**src/rtl/regfile_sb.sv**
```systemverilog
// Multi-read-port register file with a pending-write scoreboard for decode/writeback.
// Define REGFILE_BYPASS_EN to forward same-cycle writeback data and readiness to the read ports.
module regfile_sb #(
  parameter int XLEN     = 32,
  parameter int NREG     = 32,
  parameter int AW       = $clog2(NREG),
  parameter int NRP      = 2,
  parameter int ZERO_REG = 1
) (
  input  logic                clk,
  input  logic                rst_n,
  input  logic [NRP*AW-1:0]   rd_addr,
  output logic [NRP*XLEN-1:0] rd_data,
  output logic [NRP-1:0]      rd_ready,
  input  logic                wr_en,
  input  logic [AW-1:0]       wr_addr,
  input  logic [XLEN-1:0]     wr_data,
  input  logic                iss_en,
  input  logic [AW-1:0]       iss_addr,
  input  logic                flush,
  output logic [AW:0]         pend_cnt
);

  // rd_ready is a level status, not a handshake: 1 means rd_data of that port holds
  // the committed (or forwarded) operand. Strobes have no back-pressure and always land.

  logic [XLEN-1:0] regs [NREG];
  logic [NREG-1:0] pending_q;
  logic [NREG-1:0] pending_d;
  logic [AW:0]     cnt_q;
  logic [AW:0]     cnt_d;
  logic            wr_eff;
  logic            iss_eff;
  logic            cnt_inc;
  logic            cnt_dec;

  assign wr_eff  = rst_n && wr_en && !((ZERO_REG != 0) && (wr_addr == '0));
  assign iss_eff = rst_n && iss_en && !flush && !((ZERO_REG != 0) && (iss_addr == '0));

  // A same-register issue+write leaves the register pending, so it is never a clear.
  always_comb begin
    pending_d = pending_q;
    cnt_d     = cnt_q;
    cnt_inc   = 1'b0;
    cnt_dec   = 1'b0;
    if (flush) begin
      pending_d = '0;
      cnt_d     = '0;
    end else begin
      if (wr_eff)  pending_d[wr_addr]  = 1'b0;
      if (iss_eff) pending_d[iss_addr] = 1'b1;
      cnt_inc = iss_eff && !pending_q[iss_addr];
      cnt_dec = wr_eff && pending_q[wr_addr] && !(iss_eff && (iss_addr == wr_addr));
      cnt_d   = cnt_q + (AW+1)'(cnt_inc) - (AW+1)'(cnt_dec);
    end
  end

  always_ff @(posedge clk) begin
    if (!rst_n) begin
      pending_q <= '0;
      cnt_q     <= '0;
      for (int i = 0; i < NREG; i++) regs[i] <= '0;
    end else begin
      pending_q <= pending_d;
      cnt_q     <= cnt_d;
      if (wr_eff) regs[wr_addr] <= wr_data;
    end
  end

  always_comb begin
    logic [AW-1:0] ra;
    ra       = '0;
    rd_data  = '0;
    rd_ready = '0;
    for (int p = 0; p < NRP; p++) begin
      ra = rd_addr[p*AW +: AW];
      rd_data[p*XLEN +: XLEN] = regs[ra];
      rd_ready[p]             = !pending_q[ra];
`ifdef REGFILE_BYPASS_EN
      if (wr_eff && (wr_addr == ra)) begin
        rd_data[p*XLEN +: XLEN] = wr_data;
        rd_ready[p]             = 1'b1;
      end
`endif
      if ((ZERO_REG != 0) && (ra == '0)) begin
        rd_data[p*XLEN +: XLEN] = '0;
        rd_ready[p]             = 1'b1;
      end
    end
  end

  assign pend_cnt = cnt_q;

endmodule

```
**config.mk**
```make
export PLATFORM = asap7
export DESIGN_NAME = regfile_sb
export DESIGN_NICKNAME = d
export VERILOG_FILES = /design/src/rtl/regfile_sb.sv
export SDC_FILE = /design/constraint.sdc
export NUM_CORES = 2
export LEC_CHECK = 0
export BUFFER_PORTS_ARGS = -buffer_cell BUFx2_ASAP7_75t_R
export CELL_PAD_IN_SITES_DETAIL_PLACEMENT = 0
export CELL_PAD_IN_SITES_GLOBAL_PLACEMENT = 1
export CORE_UTILIZATION = 51
export CORNER = BC
export DETAILED_ROUTE_END_ITERATION = 16
export GPL_TIMING_DRIVEN = 0
export PLACE_DENSITY = 0.94
export SYNTH_ARGS = -nofsm -noshare
export SYNTH_HDL_FRONTEND = slang
export SYNTH_SLANG_ARGS = --single-unit
```
**constraint.sdc**
```tcl
# times in ps, capacitances in fF
create_clock -name clk -period 590 [get_ports clk]
set_input_delay 59 -clock clk [delete_from_list [all_inputs] [get_ports clk]]
set_output_delay 59 -clock clk [all_outputs]
set_load 10 [all_outputs]
```
Word-level counts from Yosys, hierarchy flattened:

Memories as Yosys holds them, arrays and structs flattened.
Cells that the tools add are included.
W data, S select, Z words.

* RAM bits: 1024
* bits of input ports: 57
* output and inout port bits: 72
* flip-flop bits (word level): 38
* memories kept: 1

Memory list
* regs: words 32, width 32, rd ports 2, clocked after Yosys merged registers in 0, write ports 32, RTL line 27 `logic [XLEN-1:0] regs [NREG];`

* bitwise operators: 4
* order comparisons: 6
* equal/unequal tests: 1
* reduce and logical (&&, ||, !) cells: 24
* muxes and demuxes: 26
* $add $sub $neg: 2

Operators by type and width (number)
* $mux W32: 6
* $and A32 B32 Y32: 1
* $not A32 Y32: 1
* $or A32 B32 Y32: 1
* $reduce_or A32 Y1: 1
* $lt A5 B6 Y1 const B: 4
* $bmux W1 S5: 4
* $logic_not A5 Y1: 4
* $mux W1: 13
* $logic_and A1 B1 Y1: 11
* $demux W1 S5: 2
* $ge A5 B1 Y1 const B: 2
* $logic_not A1 Y1: 7
* $add A6 B1 Y6: 1
* $sub A6 B1 Y6: 1
* $eq A5 B5 Y1: 1
* $mux W5: 1
* $reduce_or A2 Y1: 1
* $not A1 Y1: 1

Logic depth before layout (Yosys ltp):

* word-level depth: 10
* depth in mapped cells: 15
* gate-level depth less buffers: 12

Worst setup path after synthesis:

Ideal clock, no wire load.

* kind: in2reg
* start point: input port wr_addr[1]
* end point: register cnt_q[2] (netlist: pend_cnt[2])
* buffers on the path: 3
* slack: 247.4 ps
* setup time: 15.0 ps
* cell stages on the path: 14
* data required time: 575.0 ps
* data arrival time: 327.6 ps
* cell sequence: BUFx6f -> INVx1 -> BUFx3 -> OA211x2 -> AO21x1 -> AO32x1 -> OR4x1 -> AND3x1 -> BUFx3 -> OAI21x1 -> FAx1 -> XNOR2x2 -> XNOR2x2 -> AND2x2

* cells in the longest elaborated chain, start to end: 6

Ends and longest elaborated chain
* from (decl): RTL line 16 `input logic [AW-1:0] wr_addr,`
* branches (longest 4 deep; another with $bmux W1 S5)
* $logic_and A1 B1 Y1 *: RTL line 53 `cnt_dec = wr_eff && pending_q[wr_addr] && !(iss_eff && (iss_addr == wr_addr));`
* $sub A6 B1 Y6 *: RTL line 54 `cnt_d = cnt_q + (AW+1)'(cnt_inc) - (AW+1)'(cnt_dec);`
* to (signal assigned): RTL line 65 `cnt_q <= cnt_d;`
* to (decl): RTL line 30 `logic [AW:0] cnt_q;`

Mark *: on every way between the ends. The select of a mux whose other input is x is not followed.
A chain may end at the register's enable or synchronous reset.

Final worst setup path:

* start point: input port rd_addr[0]
* end point: output port rd_data[29]

* cells in the longest elaborated chain, start to end: 2

Ends and longest elaborated chain
* from (decl): RTL line 12 `input logic [NRP*AW-1:0] rd_addr,`
* $mem_v2 Z32 W32 / $logic_not A5 Y1 (equally long branches)
* $mux W32 *: RTL line 85 `if ((ZERO_REG != 0) && (ra == '0)) begin`
* to (decl): RTL line 13 `output logic [NRP*XLEN-1:0] rd_data,`

Every way passes the cells marked *; elsewhere a longest branch is shown, timed or not.

==> flow_summary.json <==
{
  "status": "finished, violations left",
  "violations": "negative hold slack",
  "busiest_layer": "M2",
  "rows": 155,
  "cpMostUsedCell": "BUFx2",
  "finClkSkew_ps": 7.80,
  "yosys.area.top_type_share_pct": 33.1,
  "grtUsagem3_pct": 41.2,
  "drtIter0Drc": 3330,
  "place.port_buffers": 116,
  "grt_use_total_pct": 24.0,
  "grt_setup_unrepaired": "false",
  "nNetsFinal": 8482,
  "finalPower_mw": 6.00,
  "layout_min_cycle_time_ps": 449,
  "yosysSeqAreaShare_pct": 33.1,
  "start_util_pct": 51.4,
  "timing.final.max_slew_violations": 0,
  "cts_tree": "done",
  "synth_nets": 8257,
  "fillCellCount": 9541,
  "r2r_cells": 13,
  "switchingPower_mw": 1.83,
  "crit_path_end_kind": "primary output",
  "drtAntennaViolNets": 0,
  "num_vias": 88965,
  "switching_share_pct": 30.6,
  "r2r_slack_ps": 255,
  "postSynth.asyncResetShare_pct": 0,
  "slowest_stage": "BUFx2",
  "synth.area.top_cells": "DFFHQNx1 33%, AO21x1 13%, AND3x1 11%",
  "syn_to_final_growth_pct": 5.35,
  "cts_made_buffers": 55,
  "hold_violations": 2,
  "powerDensity_mw_per_mm2": 6280,
  "endpoint": "rd_data[29]",
  "synth_seq_cells": 1029,
  "clk_pin_slew_worst_paths_ps": 21,
  "die_h_microns": 44.2,
  "cts_root_buffer": "BUFx8",
  "synth_common_cells": "1360 x AO21x1, 1090 x AND3x1, 1047 x INVx1, 1029 x DFFHQNx1, 1012 x NAND2x1",
  "yosys.cell_types.count": 32,
  "use_m4_pct": 16.6,
  "timing.hold.ws_ps": -0.374,
  "yosysMostFrequentCell": "AO21x1",
  "cp_top_family": "buffers and inverters",
  "period_share_pct": 76.1,
  "startpoint_type": "input pin",
  "seqPwrFrac_pct": 44.4,
  "slew_headroom_pct": 61.6,
  "crit_fanout": 10,
  "overflow": 0,
  "peakVddDrop_v": 0.00410,
  "syn-instance-count": 8199,
  "core_sq_mm": 0.00176,
  "place_hpwl_mm": 31.2,
  "max_stage_delay_ps": 44,
  "cts_resized": 0,
  "power.leakage_nw": 684,
  "cp.arrival_ps": 390,
  "wl_per_cell_microns": 4.67,
  "wirelength_mm": 41.3,
  "cts_max_level": 2,
  "crit_required_ps": 531,
  "antennaDiodeCount": 0,
  "gp_congestion": 0.809,
  "crit_buf_inv": 5,
  "drc": 0,
  "yosysWarningCount": 1,
  "syn_area_per_cell_sq_um": 0.111,
  "die-area_sq_mm": 0.00195,
  "crit_chain": "BUFx2 -> INVx1 -> BUFx2 -> BUFx2 -> OA211x2 -> OR3x1 -> AO32x1 -> AO21x1 -> AO21x1 -> BUFx2",
  "m2_usage_pct": 45.4,
  "final.setup.tns_ps": 0,
  "die_w_microns": 44.2,
  "reg2reg_from": "pending_q[9]",
  "clk_latency_ps": 97,
  "drive_gt1_share_pct": 27.5,
  "grt_max_degree": 26,
  "drt-pass1-iter-count": 7,
  "cp.depth": 10,
  "p_comb_share_pct": 19.9,
  "max_cap_violations": 0,
  "r2r-end": "pend_cnt[4]",
  "clock-sinks": 1029,
  "setup-violations-final": 0,
  "p_clk_share_pct": 35.7,
  "ios": 129,
  "intPower_mw": 4.16,
  "worst_pin_slew_ps": 123,
  "clock_path_buffers": 3,
  "hold_class": "input pin to flop",
  "yosys.area.top_type": "DFFHQNx1",
  "worstSetupStartpoint": "rd_addr[0]",
  "routed_via_density": 10.0,
  "grt_pass1_wl_mm": 53.2,
  "grt_pass1_vias": 71366,
  "ys.flop_type": "DFFHQNx1",
  "fmax_mhz": 2230,
  "crit_type": "input pin to primary output",
  "netlist_area_sq_um": 906
}
-- sequential cells by signal (all words and copies together) (netlist names) --
name,flops
pend_cnt,6
pending_q,31
regs,992
-- worst min-delay path by stage --
stage / from / endpoint / slack, ps / cells after the start
3_3_place_gp: pending_q[16] / pending_q[16] / 48 / 2
6_report: wr_data[9] / regs[5][9] / -0.4 / 4
3_5_place_dp: pending_q[16] / pending_q[16] / 48 / 2
5_1_grt: wr_data[12] / regs[5][12] / 1 / 3
4_1_cts: wr_data[6] / regs[5][6] / 0.07 / 4
2_1_floorplan: pending_q[12] / pending_q[12] / 47 / 2
-- cells in the final DEF, fill, tap and decap left out, types with 2 or more instances in the layout --
cell type	synthesis	layout
BUFx4f	0	7
NOR2x1	50	50
AO21x1	1360	1360
AND5x1	5	5
CKINVDCx12	0	2
BUFx16f	0	50
OA21x2	255	255
OAI22x1	29	29
NOR3x1	3	3
OR3x1	331	331
BUFx2	849	1025
INVx1	1047	1047
OA211x2	790	790
BUFx8	0	5
AND4x1	5	5
INVx5	0	4
AO32x1	66	66
OAI21x1	35	35
BUFx12	0	15
OR4x1	5	5
INVx3	0	7
BUFx6f	5	5
BUFx3	10	10
AO221x1	66	66
AND3x1	1090	1090
CKINVDCx5p33	0	2
AND2x2	133	133
DFFHQNx1	1029	1029
XNOR2x2	3	3
OR2x2	7	7
XOR2x2	6	6
NAND2x1	1012	1012
-- per-stage QoR --
step | instances | hold WS (ps) | setup WS, ps | utilization (%) | area, sq um
floorplan | 8199 | 46.7 | 247 | - | 906
global placement | 8703 | 48.1 | 161 | 52.5 | 926
detailed placement | 8703 | 48.4 | 159 | 52.5 | 926
CTS | 8857 | 0.0728 | 159 | 54.2 | 955
global route | 8857 | 1.48 | 148 | 54.2 | 955
finish | 8857 | -0.374 | 141 | 54.2 | 955
-- layout make-up --
cell class                      count  area (sq um)  share of cell area (%)
Buffer                            865          63.6                    6.66
Multi-Input combinational cell   5258           497                    52.0
Tap cell                          388          11.3                    1.19
Timing Repair Buffer              168          12.2                    1.28
Inverter                         1047          45.8                    4.80
Clock inverter                     16          2.67                   0.279
Clock buffer                       86          22.2                    2.33
Sequential cell                  1029           300                    31.4
-- kinds of logic after synthesis --
logic type | share of synthesized area [%]
AND/OR/NAND/NOR | 25.6
AO/OA/AOI/OAI | 29.1
buffers and inverters | 12.1
flip-flops | 33.1
XOR/XNOR | 0.159
adder cells (fa/ha/maj) | 0.0225
-- tightest hold or removal path, stage by stage --
cell	delay, ps
BUFx2	10
BUFx2	15
BUFx2	14
AO21x1	14
-- per-layer routing --
layer	wire length, microns	vias up	part of all wire (%)
M7	361	-	0.87
M6	966	80	2.3
M5	4030	471	9.8
M4	9360	2536	23
M3	16500	12314	40
M2	10100	45233	24
M1	-	28331	-
-- power by group through the flow --
stage               combinational [mW]  clock [mW]  sequential (mW)
finish                            1.19        2.14             2.67
global route                      1.18        2.16             2.67
CTS                               1.13        2.09             2.67
global placement                  1.12           0             2.76
detailed placement                1.12           0             2.76
floorplan                        0.807           0             2.76
-- what timing repair did --
| item | in CTS | in global routing |
|---|---|---|
| setup buffers | 0 | 0 |
| hold endpoints to repair | 34 | 0 |
| hold buffers | 52 | 0 |
(Power assumes the default switching activity.)
